--- src/rtl/mem_stage_pkg.sv ---
// Shared definitions for the memory-access stage: access FSM encoding,
// ALU flag bit positions, the write-back record and an alignment helper.
package mem_stage_pkg;

    typedef enum logic [1:0] {
        ST_IDLE   = 2'd0,
        ST_ACCESS = 2'd1,
        ST_DONE   = 2'd2
    } mem_state_e;

    localparam int FLAG_O = 3;
    localparam int FLAG_S = 2;
    localparam int FLAG_C = 1;
    localparam int FLAG_Z = 0;

    // Everything the write-back stage consumes, held as one register.
    typedef struct packed {
        logic        valid;
        logic [31:0] mxpc;
        logic [31:0] dm_q;
        logic [31:0] alu;
        logic [1:0]  s_mxrb;
        logic [2:0]  w_rf;
        logic        w_rb;
        logic [3:0]  flags;
    } wb_rec_t;

    // Word accesses require the two low address bits to be zero.
    function automatic logic word_aligned(input logic [31:0] addr);
        return (addr[1:0] == 2'b00);
    endfunction

endpackage

--- src/rtl/dm_handshake.sv ---
// Data-memory access sequencer: issues one request per memory instruction,
// waits for dm_ack with a timeout, captures load data and raises a sticky
// bus error on timeout or misaligned address.
module dm_handshake
    import mem_stage_pkg::*;
#(
    parameter int TIMEOUT = 255
) (
    input  logic        clk,
    input  logic        rst_n,
    input  logic        mem_op,
    input  logic        is_store,
    input  logic [31:0] addr,
    input  logic [31:0] wdata,
    input  logic        dm_ack,
    input  logic [31:0] dm_rdata,
    output logic        dm_req,
    output logic        dm_we,
    output logic [31:0] dm_addr,
    output logic [31:0] dm_wdata,
    output mem_state_e  state,
    output logic        busy,
    output logic [31:0] cap_data,
    output logic        bus_err
);

    // Counter only needs to reach TIMEOUT-1; the TIMEOUT-th cycle aborts.
    localparam int CW = (TIMEOUT < 2) ? 1 : $clog2(TIMEOUT);
    localparam logic [CW-1:0] CNT_ZERO = {CW{1'b0}};
    localparam logic [CW-1:0] CNT_ONE  = CW'(1);
    localparam logic [CW-1:0] CNT_LAST = CW'(TIMEOUT - 1);

    mem_state_e    state_r;
    mem_state_e    state_nxt_s;
    logic [CW-1:0] cnt_r;
    logic [CW-1:0] cnt_nxt_s;
    logic          dm_req_r;
    logic          dm_we_r;
    logic [31:0]   dm_addr_r;
    logic [31:0]   dm_wdata_r;
    logic [31:0]   cap_data_r;
    logic          bus_err_r;
    logic          issue_s;
    logic          ack_s;
    logic          tmo_s;
    logic          misalign_s;

    // Next-state and event decode; an ack in the final cycle beats the timeout.
    always_comb begin
        state_nxt_s = state_r;
        cnt_nxt_s   = cnt_r;
        issue_s     = 1'b0;
        ack_s       = 1'b0;
        tmo_s       = 1'b0;
        misalign_s  = 1'b0;
        case (state_r)
            ST_IDLE: begin
                cnt_nxt_s = CNT_ZERO;
                if (mem_op) begin
                    if (word_aligned(addr)) begin
                        issue_s     = 1'b1;
                        state_nxt_s = ST_ACCESS;
                    end else begin
                        misalign_s  = 1'b1;
                        state_nxt_s = ST_DONE;
                    end
                end else begin
                    state_nxt_s = ST_IDLE;
                end
            end
            ST_ACCESS: begin
                if (dm_ack) begin
                    ack_s       = 1'b1;
                    cnt_nxt_s   = CNT_ZERO;
                    state_nxt_s = ST_DONE;
                end else if (cnt_r == CNT_LAST) begin
                    tmo_s       = 1'b1;
                    cnt_nxt_s   = CNT_ZERO;
                    state_nxt_s = ST_DONE;
                end else begin
                    cnt_nxt_s   = cnt_r + CNT_ONE;
                end
            end
            ST_DONE: begin
                state_nxt_s = ST_IDLE;
            end
            default: begin
                state_nxt_s = ST_IDLE;
                cnt_nxt_s   = CNT_ZERO;
            end
        endcase
    end

    // Access state, timeout counter, memory interface and captured data.
    always_ff @(posedge clk or negedge rst_n) begin
        if (!rst_n) begin
            state_r    <= ST_IDLE;
            cnt_r      <= CNT_ZERO;
            dm_req_r   <= 1'b0;
            dm_we_r    <= 1'b0;
            dm_addr_r  <= 32'h0000_0000;
            dm_wdata_r <= 32'h0000_0000;
            cap_data_r <= 32'h0000_0000;
            bus_err_r  <= 1'b0;
        end else begin
            state_r <= state_nxt_s;
            cnt_r   <= cnt_nxt_s;
            if (issue_s) begin
                dm_req_r   <= 1'b1;
                dm_we_r    <= is_store;
                dm_addr_r  <= addr;
                dm_wdata_r <= wdata;
            end else if (ack_s || tmo_s) begin
                dm_req_r <= 1'b0;
                dm_we_r  <= 1'b0;
            end
            if (ack_s) begin
                cap_data_r <= dm_we_r ? 32'h0000_0000 : dm_rdata;
            end else if (tmo_s || misalign_s) begin
                cap_data_r <= 32'h0000_0000;
            end
            if (tmo_s || misalign_s) begin
                bus_err_r <= 1'b1;
            end
        end
    end

    assign busy     = ((state_r == ST_IDLE) && mem_op) || (state_r == ST_ACCESS);
    assign state    = state_r;
    assign dm_req   = dm_req_r;
    assign dm_we    = dm_we_r;
    assign dm_addr  = dm_addr_r;
    assign dm_wdata = dm_wdata_r;
    assign cap_data = cap_data_r;
    assign bus_err  = bus_err_r;

endmodule

--- src/rtl/mem_stage.sv ---
// Memory-access stage: runs loads/stores through dm_handshake, stalls EX
// while an access is outstanding and holds the write-back pipeline register.
module mem_stage
    import mem_stage_pkg::*;
#(
    parameter int TIMEOUT = 255
) (
    input  logic        CLK,
    input  logic        RST_N,
    input  logic        ex_valid,
    input  logic [31:0] ex_alu_result,
    input  logic [31:0] ex_store_data,
    input  logic [31:0] ex_mxpc_out,
    input  logic [1:0]  ex_uc_S_MXRB,
    input  logic [2:0]  ex_uc_W_RF,
    input  logic        ex_uc_W_RB,
    input  logic        ex_uc_R_DM,
    input  logic        ex_uc_W_DM,
    input  logic [3:0]  ex_alu_flags,
    output logic        stall,
    output logic        dm_req,
    output logic        dm_we,
    output logic [31:0] dm_addr,
    output logic [31:0] dm_wdata,
    input  logic        dm_ack,
    input  logic [31:0] dm_rdata,
    output logic        wb_valid,
    output logic [31:0] wb_mxpc_out,
    output logic [31:0] wb_dm_Q,
    output logic [31:0] wb_alu_result,
    output logic [1:0]  wb_uc_S_MXRB,
    output logic [2:0]  wb_uc_W_RF,
    output logic        wb_uc_W_RB,
    output logic        wb_alu_O,
    output logic        wb_alu_S,
    output logic        wb_alu_C,
    output logic        wb_alu_Z,
    output logic        bus_err
);

    mem_state_e  state_s;
    logic        mem_op_s;
    logic        busy_s;
    logic [31:0] cap_data_s;
    logic        wb_load_s;
    logic        wb_cap_s;
    wb_rec_t     wb_r;

    // A load with the store bit also set is handled as a store.
    assign mem_op_s = ex_valid && (ex_uc_R_DM || ex_uc_W_DM);

    dm_handshake #(
        .TIMEOUT (TIMEOUT)
    ) u_dm_handshake (
        .clk      (CLK),
        .rst_n    (RST_N),
        .mem_op   (mem_op_s),
        .is_store (ex_uc_W_DM),
        .addr     (ex_alu_result),
        .wdata    (ex_store_data),
        .dm_ack   (dm_ack),
        .dm_rdata (dm_rdata),
        .dm_req   (dm_req),
        .dm_we    (dm_we),
        .dm_addr  (dm_addr),
        .dm_wdata (dm_wdata),
        .state    (state_s),
        .busy     (busy_s),
        .cap_data (cap_data_s),
        .bus_err  (bus_err)
    );

    // Stall is combinational so EX holds in the very cycle a memory op appears.
    assign stall = RST_N && busy_s;

    // Decide when the WB register takes a real instruction.
    always_comb begin
        wb_load_s = 1'b0;
        wb_cap_s  = 1'b0;
        case (state_s)
            ST_IDLE: begin
                if (ex_valid && !mem_op_s) begin
                    wb_load_s = 1'b1;
                end else begin
                    wb_load_s = 1'b0;
                end
            end
            ST_DONE: begin
                wb_load_s = 1'b1;
                wb_cap_s  = 1'b1;
            end
            ST_ACCESS: begin
                wb_load_s = 1'b0;
            end
            default: begin
                wb_load_s = 1'b0;
            end
        endcase
    end

    // Write-back register; bubbles also kill both write enables.
    always_ff @(posedge CLK or negedge RST_N) begin
        if (!RST_N) begin
            wb_r <= '0;
        end else if (wb_load_s) begin
            wb_r.valid  <= 1'b1;
            wb_r.mxpc   <= ex_mxpc_out;
            wb_r.alu    <= ex_alu_result;
            wb_r.s_mxrb <= ex_uc_S_MXRB;
            wb_r.w_rf   <= ex_uc_W_RF;
            wb_r.w_rb   <= ex_uc_W_RB;
            wb_r.flags  <= ex_alu_flags;
            if (wb_cap_s) begin
                wb_r.dm_q <= cap_data_s;
            end
        end else begin
            wb_r.valid <= 1'b0;
            wb_r.w_rf  <= 3'b000;
            wb_r.w_rb  <= 1'b0;
        end
    end

    assign wb_valid      = wb_r.valid;
    assign wb_mxpc_out   = wb_r.mxpc;
    assign wb_dm_Q       = wb_r.dm_q;
    assign wb_alu_result = wb_r.alu;
    assign wb_uc_S_MXRB  = wb_r.s_mxrb;
    assign wb_uc_W_RF    = wb_r.w_rf;
    assign wb_uc_W_RB    = wb_r.w_rb;
    assign wb_alu_O      = wb_r.flags[FLAG_O];
    assign wb_alu_S      = wb_r.flags[FLAG_S];
    assign wb_alu_C      = wb_r.flags[FLAG_C];
    assign wb_alu_Z      = wb_r.flags[FLAG_Z];

endmodule

--- config.mk ---
export PLATFORM = ihp-sg13g2
export DESIGN_NAME = mem_stage
export DESIGN_NICKNAME = d
export VERILOG_FILES = /design/src/rtl/mem_stage_pkg.sv /design/src/rtl/dm_handshake.sv /design/src/rtl/mem_stage.sv
export SDC_FILE = /design/constraint.sdc
export NUM_CORES = 1
export LEC_CHECK = 0
export ABC_AREA = 1
export BUFFER_PORTS_ARGS = -buffer_cell sg13g2_buf_2
export CORE_ASPECT_RATIO = 2
export CORE_MARGIN = 20
export CORE_UTILIZATION = 40
export CTS_BUF_LIST = sg13g2_buf_4 sg13g2_buf_8
export DETAILED_ROUTE_END_ITERATION = 10
export PLACE_DENSITY = 0.66
export SYNTH_ARGS = -nofsm -noshare
export SYNTH_HDL_FRONTEND = slang
export SYNTH_SLANG_ARGS = --single-unit
--- constraint.sdc ---
create_clock -name CLK -period 1.4 [get_ports CLK]
set_input_delay 0.21 -clock CLK [delete_from_list [all_inputs] [get_ports CLK]]
set_output_delay 0.21 -clock CLK [all_outputs]
set_load 0.1 [all_outputs]
==> impl_metrics.ini, run 1 <==
[outcome]
status = complete, no violations

[drt]
first_pass_iters = 4
ant_nets = 0
viasPerCell = 5.382
drt-metal2-wl_microns = 18320
wl_metal4_microns = 141
vias = 6404
drt_iter0_markers = 205
drc = 0
wl_microns = 34710
dr_wl_metal3_microns = 16250
wl_per_cell_microns = 29.17

[setup_path]
arrival_ns = 1.02
start_kind = flop
required_ns = 1.19
critPathBufInv = 1
path_max_fanout = 4
cp_slowest_stage_delay_ns = 0.20
worstSetupEndpointType = primary output
cp_slowest_cell = dfrbpq_1
worstSetupPathType = flop to primary output
path_cells = nor3_2, nand2_1, a21oi_1, buf_16
ff2ff_setup_slack_ns = 0.26
critical_path.top_delay_family = simple AND/OR/NAND/NOR gates

[yosys]
ys_seq_area_frac = 0.6622
synth-seq-cells = 216
synth-simple-area-share = 0.1326
syn_nets = 910
syn-cell-area_sq_um = 15980
synth_comb_area_leader = simple AND/OR/NAND/NOR gates
avgSynthCellArea_sq_um = 20.86
postSynthCellCount = 766
synth_xor_area_frac = 0.001817
ys_types = 24
synth-compound-area-share = 0.06075
ys_warn_count = 1
muxShareOfSynthArea = 0.07380

[power_and_ir_drop]
power_density_nw_per_um2 = 1121
vdd_drop_max_uv = 18300
p_leak_nw = 1337

[timing]
hold_slack_ns = 0.09159
fin_crit_sh = 0.8801
skew_ns = 0.009252
drv_fanout = 0
hold_viol_final = 0
drv_slew = 0
fin_crit_ns = 1.232
tightest_slew_ns = 0.3141
max-slew-margin-rel = 0.8748
max_freq_mhz = 811.6
fin_ws_ns = 0.1679
fin_tns_setup_ns = 0
rsz0062_at_grt = no
setup_viol = 0

[clocking]
postCtsHoldBufs = 0
clock_sinks = 216
clock_latency_ns = 0.27
ctsResizeCount = 0
clk_pin_slew_worst_paths_ns = 0.03
cts_tree = done
cts_buffers = 32
htreeDepth = 2
clockBufferDepth = 3
cts_setup_buffers = 0
root_buffer = buf_8

[global_routing]
grt_usage = 0.07841
grt_pass1_wl_microns = 51960
antenna_found_initial = 0
grt_pass1_vias = 7010
gr-total-overflow = 0
grt_max_degree = 9

[floorplan]
io_pins = 319
die_area_sq_um = 58510
row_count = 74
start_util = 0.4048
die_h_microns = 322.7
fp.dieW_microns = 181.3
nWellTaps = 0
core-area_sq_um = 39470

[cells_and_area]
diodes = 0
multi_input_area_sq_um = 4298
stdcell_count = 1190
fin_nets = 1335
final_common_cell = buf_2
regArea_sq_um = 10580
fillerInstances = 2274
drive_gt1_frac = 0.3697
stdcell_area_sq_um = 19970
final_cell_mix = buf_2 (329), dfrbpq_1 (216), nand2_1 (124)
area_delta_synth_final_pct = 24.96

[place]
dpl_worst_slack_ns = 0.1373
dp_hpwl_microns = 28410
placed_area_sq_um = 19190
place_congestion = 0.5826
place_inst = 1157
port_buffers = 318

[job]
max_cap_viol_count = 0

[worst_hold_path]
min_path_type = input pin to flop
-- final cells by class --
class | count | share of cell area
Clock buffer | 33 | 0.03898
Inverter | 87 | 0.02381
Multi-Input combinational cell | 426 | 0.2153
Sequential cell | 216 | 0.5299
Timing Repair Buffer | 428 | 0.1920
-- layer usage --
layer   global-route usage  part of all wire
Metal5                   0                 0
Metal4                   0            0.0041
Metal3              0.1280              0.47
Metal2              0.1932              0.53
-- cells in the mapped netlist, drive strengths merged --
| cell | number | area (sq um) |
|---|---|---|
| nand2b | 1 | 9.072 |
| a21oi | 36 | 326.6 |
| nor3 | 5 | 59.88 |
| mux2 | 65 | 1179 |
| nor2 | 45 | 333.8 |
| or2 | 1 | 9.072 |
| o21ai | 71 | 644.1 |
| nand2 | 187 | 1586 |
| and2 | 1 | 9.072 |
| inv | 87 | 475.4 |
| nand3 | 3 | 27.22 |
| nor2b | 8 | 72.58 |
| nand3b | 1 | 12.70 |
| buf | 37 | 624.2 |
| xor2 | 1 | 14.52 |
| xnor2 | 1 | 14.52 |
| dfrbpq | 216 | 10580 |
-- report_power, final --
part	switching (mW)	total, mW	internal [mW]
logic	6.48	8.13	1.64
registers	0.532	11.0	10.5
clock network	1.49	3.23	1.74
-- logic make-up after synthesis --
logic type | count (synthesis)
flops | 216
simple gates | 252
xor+xnor | 2
mux | 65
buf+inv | 124
compound gates | 107
-- per-stage QoR --
stage	total power [mW]	util
6_report	22.38	0.5058
5_1_grt	23.14	0.5058
4_1_cts	22.52	0.5058
3_3_place_gp	19.23	0.4861
2_1_floorplan	17.42	-
3_5_place_dp	19.30	0.4861
-- registers in the layout (all words and copies together) (netlist names), 2 cells and up --
register / cells
u_dm_handshake.state: 2
u_dm_handshake.cnt_r: 8
u_dm_handshake.dm_addr: 32
wb_alu_result: 32
wb_dm_Q: 32
wb_uc_S_MXRB: 2
u_dm_handshake.cap_data: 32
u_dm_handshake.dm_wdata: 32
wb_mxpc_out: 32
wb_uc_W_RF: 3
-- worst paths after layout --
kind	startpoint	to	cells after the start
max in group asynchronous	RST_N	u_dm_handshake.cap_data[31]	4
min reg2reg	u_dm_handshake.cap_data[19]	u_dm_handshake.cap_data[19]	2
max reg2reg	u_dm_handshake.state[1]	u_dm_handshake.cap_data[1]	8
max	u_dm_handshake.state[0]	stall	4
min in group asynchronous	RST_N	u_dm_handshake.dm_addr[27]	1
min	ex_uc_W_RB	wb_uc_W_RB	2
(Power assumes the default switching activity.)
==> inputs of run 2 (changes only) <==
--- a/config.mk
+++ b/config.mk
@@ -5,14 +5,14 @@
 export SDC_FILE = /design/constraint.sdc
 export NUM_CORES = 1
 export LEC_CHECK = 0
-export ABC_AREA = 1
+export ABC_AREA = 0
 export BUFFER_PORTS_ARGS = -buffer_cell sg13g2_buf_2
 export CORE_ASPECT_RATIO = 2
 export CORE_MARGIN = 20
 export CORE_UTILIZATION = 40
 export CTS_BUF_LIST = sg13g2_buf_4 sg13g2_buf_8
 export DETAILED_ROUTE_END_ITERATION = 10
-export PLACE_DENSITY = 0.66
+export PLACE_DENSITY = 0.67
 export SYNTH_ARGS = -nofsm -noshare
 export SYNTH_HDL_FRONTEND = slang
 export SYNTH_SLANG_ARGS = --single-unit
==> impl_metrics.ini, run 2 <==
[outcome]
status = complete, no violations

[drt]
drc = 0
vias = 5773
drt_iter0_markers = 225
viasPerCell = 5.627
wl_microns = 34100
ant_nets = 0
first_pass_iters = 4
wl_per_cell_microns = 33.24

[timing]
hold_viol_final = 0
drv_slew = 0
setup_viol = 0
tightest_slew_ns = 0.3205
max_freq_mhz = 798.2
rsz0062_at_grt = no
skew_ns = 0.009164
drv_fanout = 0
fin_crit_ns = 1.253
fin_tns_setup_ns = 0
fin_crit_sh = 0.8949
max-slew-margin-rel = 0.8722

[power_and_ir_drop]
switching_share = 0.3540
p_switching_mw = 7.383
clock_power_share = 0.152
p_int_mw = 13.47
p_leak_nw = 1280
power_density_nw_per_um2 = 1072
seq_power_share = 0.509
vdd_drop_max_uv = 11980
total_power_mw = 20.85
combPwrFrac = 0.339

[yosys]
synthFlopType = dfrbpq_1
syn-cell-area_sq_um = 15430
ys_types = 31
synth_area_leader_cell = dfrbpq_1
synth_top_area_frac = 0.6856
synth-seq-cells = 216
postSynthCellCount = 615
synthTopCellsByCount = dfrbpq_1 (216), mux2_1 (132), nand2_1 (70)
syn_nets = 759
ys_seq_area_frac = 0.6856
synth.most_common_cell = dfrbpq_1
ys_warn_count = 1
avgSynthCellArea_sq_um = 25.09
synth_area_leaders = dfrbpq_1 (69%), mux2_1 (16%), o21ai_1 (4.1%)

[setup_path]
arrival_ns = 1.04
path_max_fanout = 4
critical_path.top_delay_family = buffers and inverters
start_kind = flop
worstSetupEndpointType = primary output
cpMostUsedCell = buf_1
worstSetupPathType = flop to primary output
critical_path_depth = 5
critPathBufInv = 3
reg2reg_depth = 5
required_ns = 1.19
cp_slowest_cell = dfrbpq_1
ff2ff_setup_slack_ns = 0.16
path_cells = buf_1, nand2b_1, a21oi_1, buf_1, buf_16
cp_slowest_stage_delay_ns = 0.22

[job]
max_cap_viol_count = 0

[place]
dp_hpwl_microns = 28120
port_buffers = 318
placed_area_sq_um = 18680
place_congestion = 0.5570
place_inst = 993

[global_routing]
gr-total-overflow = 0
grt_pass1_vias = 6252
grt_usage = 0.07850
antenna_found_initial = 0
grt_pass1_wl_microns = 49440
grt_max_degree = 9

[clocking]
ctsResizeCount = 0
root_buffer = buf_8
clockBufferDepth = 3
clock_latency_ns = 0.27
htreeDepth = 2
clock_sinks = 216
postCtsHoldBufs = 0
cts_tree = done
clk_pin_slew_worst_paths_ns = 0.03
cts_buffers = 32
cts_setup_buffers = 0

[floorplan]
fp.dieW_microns = 178.9
row_count = 72
core-area_sq_um = 37750
start_util = 0.4088
nWellTaps = 0
die_h_microns = 317.8
die_area_sq_um = 56850
io_pins = 319

[cells_and_area]
area_delta_synth_final_pct = 26.10
stdcell_area_sq_um = 19460
final_common_cell = buf_2
stdcell_count = 1026
drive_gt1_frac = 0.3762
diodes = 0
fin_nets = 1171
final_cell_mix = buf_2 (338), dfrbpq_1 (216), mux2_1 (132)

[worst_hold_path]
min_path_type = input pin to flop
min_delay_path_depth = 2
## run 2: changes by cell type in the layout (fill, tap and decap cells not counted), sizes merged, moves of 3 or more
cell | before | now
inv | 87 | 37
a21oi | 36 | 5
buf | 461 | 445
and2 | 1 | 8
xor2 | 1 | 4
nor2 | 45 | 10
nand2b | 1 | 5
nand2 | 187 | 70
mux2 | 65 | 132
nor4 | 0 | 3
nand4 | 0 | 3
nor2b | 8 | 1
## run 2: routing by layer
layer	up-vias	wire length, microns	track usage
Metal1	3081	-	-
Metal2	2643	18620	0.2010
Metal3	47	15250	0.1203
Metal4	2	221	0
Metal5	-	3	0
## run 2: final cells by class
cell class	count	area (sq um)
fillers	2053	18290
flip-flops and latches	216	10580
multi-input cells	328	4130
repair buffers	412	3770
clock buffers	33	778.4
inverters	37	201.4
## run 2: worst paths after layout
path / start / end
max in group asynchronous: RST_N / wb_alu_result[11]
min reg2reg: u_dm_handshake.dm_addr[0] / u_dm_handshake.dm_addr[0]
min: ex_uc_W_RB / wb_uc_W_RB
max: u_dm_handshake.state[1] / stall
min in group asynchronous: RST_N / u_dm_handshake.dm_wdata[24]
max reg2reg: u_dm_handshake.state[0] / u_dm_handshake.dm_wdata[29]
## run 2: per-stage QoR
stage	hold slack (ns)	utilization	setup slack, ns
floorplan	0.2811	-	0.2578
global placement	0.2720	0.4949	0.1070
detailed placement	0.2711	0.4949	0.1051
CTS	0.06550	0.5155	0.1297
global route	0.05078	0.5155	0.05154
finish	0.08593	0.5155	0.1472
## run 2: cell families after synthesis
group	Yosys count	synth area share
multiplexers	132	0.1552
AO/OA/AOI/OAI	76	0.04550
buffers and inverters	71	0.04679
AND/OR/NAND/NOR	115	0.06219
flip-flops	216	0.6856
XOR/XNOR	5	0.004703
## run 2: power groups by stage
| stage | logic, mW | clock network [mW] | registers, mW |
|---|---|---|---|
| detailed placement | 7.11 | 0 | 10.7 |
| global route | 7.30 | 3.46 | 10.7 |
| floorplan | 1.06 | 0 | 15.1 |
| finish | 7.07 | 3.18 | 10.6 |
| CTS | 7.11 | 3.24 | 10.6 |
| global placement | 7.07 | 0 | 10.7 |
==> inputs of run 3 (changes only) <==
--- a/config.mk
+++ b/config.mk
@@ -16,3 +16,4 @@
 export SYNTH_ARGS = -nofsm -noshare
 export SYNTH_HDL_FRONTEND = slang
 export SYNTH_SLANG_ARGS = --single-unit
+export TNS_END_PERCENT = 5
==> constraint.sdc (replaced) <==
create_clock -name CLK -period 1.4 [get_ports CLK]
set_input_delay 0 -clock CLK [delete_from_list [all_inputs] [get_ports CLK]]
set_output_delay 0 -clock CLK [all_outputs]
set_load 0.1 [all_outputs]
==> impl_metrics.ini, run 3 (synthesis results as in run 2) <==
[timing]
tightest_slew_ns = 0.2685
fin_crit_ns = 1.235
hold_viol_final = 0
setup_viol = 0
fin_tns_setup_ns = 0
drv_slew = 0
max_freq_mhz = 809.4
rsz0062_at_grt = no
drv_fanout = 0
max-slew-margin-rel = 0.8929
hold_slack_ns = 0.1120
skew_ns = 0.01136
fin_crit_sh = 0.8825

[floorplan]
fp.dieW_microns = 178.9
core-area_sq_um = 37750
nWellTaps = 0
io_pins = 319
die_h_microns = 317.8
row_count = 72
die_area_sq_um = 56850
start_util = 0.4088

[global_routing]
grt_pass1_wl_microns = 54670
antenna_found_initial = 0
grt_usage = 0.08588
gr-total-overflow = 0
grt_max_degree = 9
grt_pass1_vias = 6897

[clocking]
cts_setup_buffers = 0
cts_buffers = 32
root_buffer = buf_8
clock_latency_ns = 0.27
clockBufferDepth = 3
clk_pin_slew_worst_paths_ns = 0.04
clock_sinks = 216
htreeDepth = 2
cts_tree = done

[cells_and_area]
final_cell_mix = buf_2 (334), dfrbpq_1 (216), dlygate4sd3_1 (141)
drive_gt1_frac = 0.3250
fillerInstances = 1821
multi_input_area_sq_um = 4130
fin_nets = 1311
regArea_sq_um = 10580
final_common_cell = buf_2
diodes = 0
area_delta_synth_final_pct = 40.41

[drt]
drt_iter0_markers = 303
wl_microns = 37520
drc = 0
first_pass_iters = 4
ant_nets = 0
wl_per_cell_microns = 32.18
vias = 6399
viasPerCell = 5.488

[setup_path]
critPathBufInv = 4
worstSetupEndpointType = flop
cp_slowest_stage_delay_ns = 0.40
path_cells = dlygate4sd3_1, buf_2, o21ai_1, nand2b_1, buf_4, buf_1, mux2_1
cp_slowest_cell = dlygate4sd3_1
path_max_fanout = 7
required_ns = 1.55
start_kind = input pin
worstSetupPathType = input pin to flop
critical_path.top_delay_family = buffers and inverters
arrival_ns = 1.39

[worst_hold_path]
min_path_type = input pin to asynchronous set/reset pin

[place]
dp_hpwl_microns = 28460
place_congestion = 0.5642
port_buffers = 318

[power_and_ir_drop]
p_leak_nw = 1207
power_density_nw_per_um2 = 978.5
total_power_mw = 21.20
vdd_drop_max_uv = 10810

[job]
max_cap_viol_count = 0

[outcome]
status = complete, no violations
-- run 3: cell count changes in the layout (fill, tap and decap cells not counted), sizes merged --
cell / change
buf: -1
dlygate4sd3: +141
-- run 3: final timing paths --
check	from	end	slack (ns)	cells past startpoint
max in group asynchronous	RST_N	u_dm_handshake.cap_data[27]	0.82	4
hold reg to reg	u_dm_handshake.dm_addr[1]	u_dm_handshake.dm_addr[1]	0.28	1
setup / recovery	ex_uc_W_DM	u_dm_handshake.dm_addr[14]	0.16	7
hold / removal	RST_N	u_dm_handshake.cnt_r[1]	0.11	2
min in group CLK	ex_valid	u_dm_handshake.state[0]	0.11	4
setup reg to reg	u_dm_handshake.state[0]	u_dm_handshake.dm_addr[14]	0.18	5
-- run 3: routing by layer --
| metal | GRT usage | part of all wire | up-vias | wire length (microns) |
|---|---|---|---|---|
| Metal1 | - | - | 3362 | - |
| Metal2 | 0.2289 | 0.56 | 2944 | 21070 |
| Metal3 | 0.1244 | 0.42 | 91 | 15900 |
| Metal4 | 0 | 0.015 | 2 | 553 |
| Metal5 | 0 | 0.00019 | - | 7 |
-- run 3: stage by stage --
stage               instance area [sq um]  std cells    util  worst slack [ns]
CTS                                 21670       1166  0.5740            0.1485
floorplan                           15430        615       -            0.3953
detailed placement                  18590        992  0.4924            0.1755
global placement                    18590        992  0.4924            0.2328
finish                              21670       1166  0.5740            0.1646
global route                        21670       1166  0.5740           0.06309
-- run 3: power breakdown --
group          switching (mW)  total, mW  internal, mW
clock network            1.49       3.22          1.74
logic                    5.59       7.35          1.76
registers               0.465       10.6          10.2
-- run 3: timing repair --
| action | in CTS | in global routing |
|---|---|---|
| gates resized for setup | 0 | 0 |
| hold buffers | 141 | 0 |
| endpoints found under the hold margin | 171 | 0 |
-- run 3: layout make-up --
cell class / instances / area share
Multi-Input combinational cell: 328 / 0.1906
Clock buffer: 33 / 0.03592
Sequential cell: 216 / 0.4883
Inverter: 37 / 0.009294
Timing Repair Buffer: 552 / 0.2759
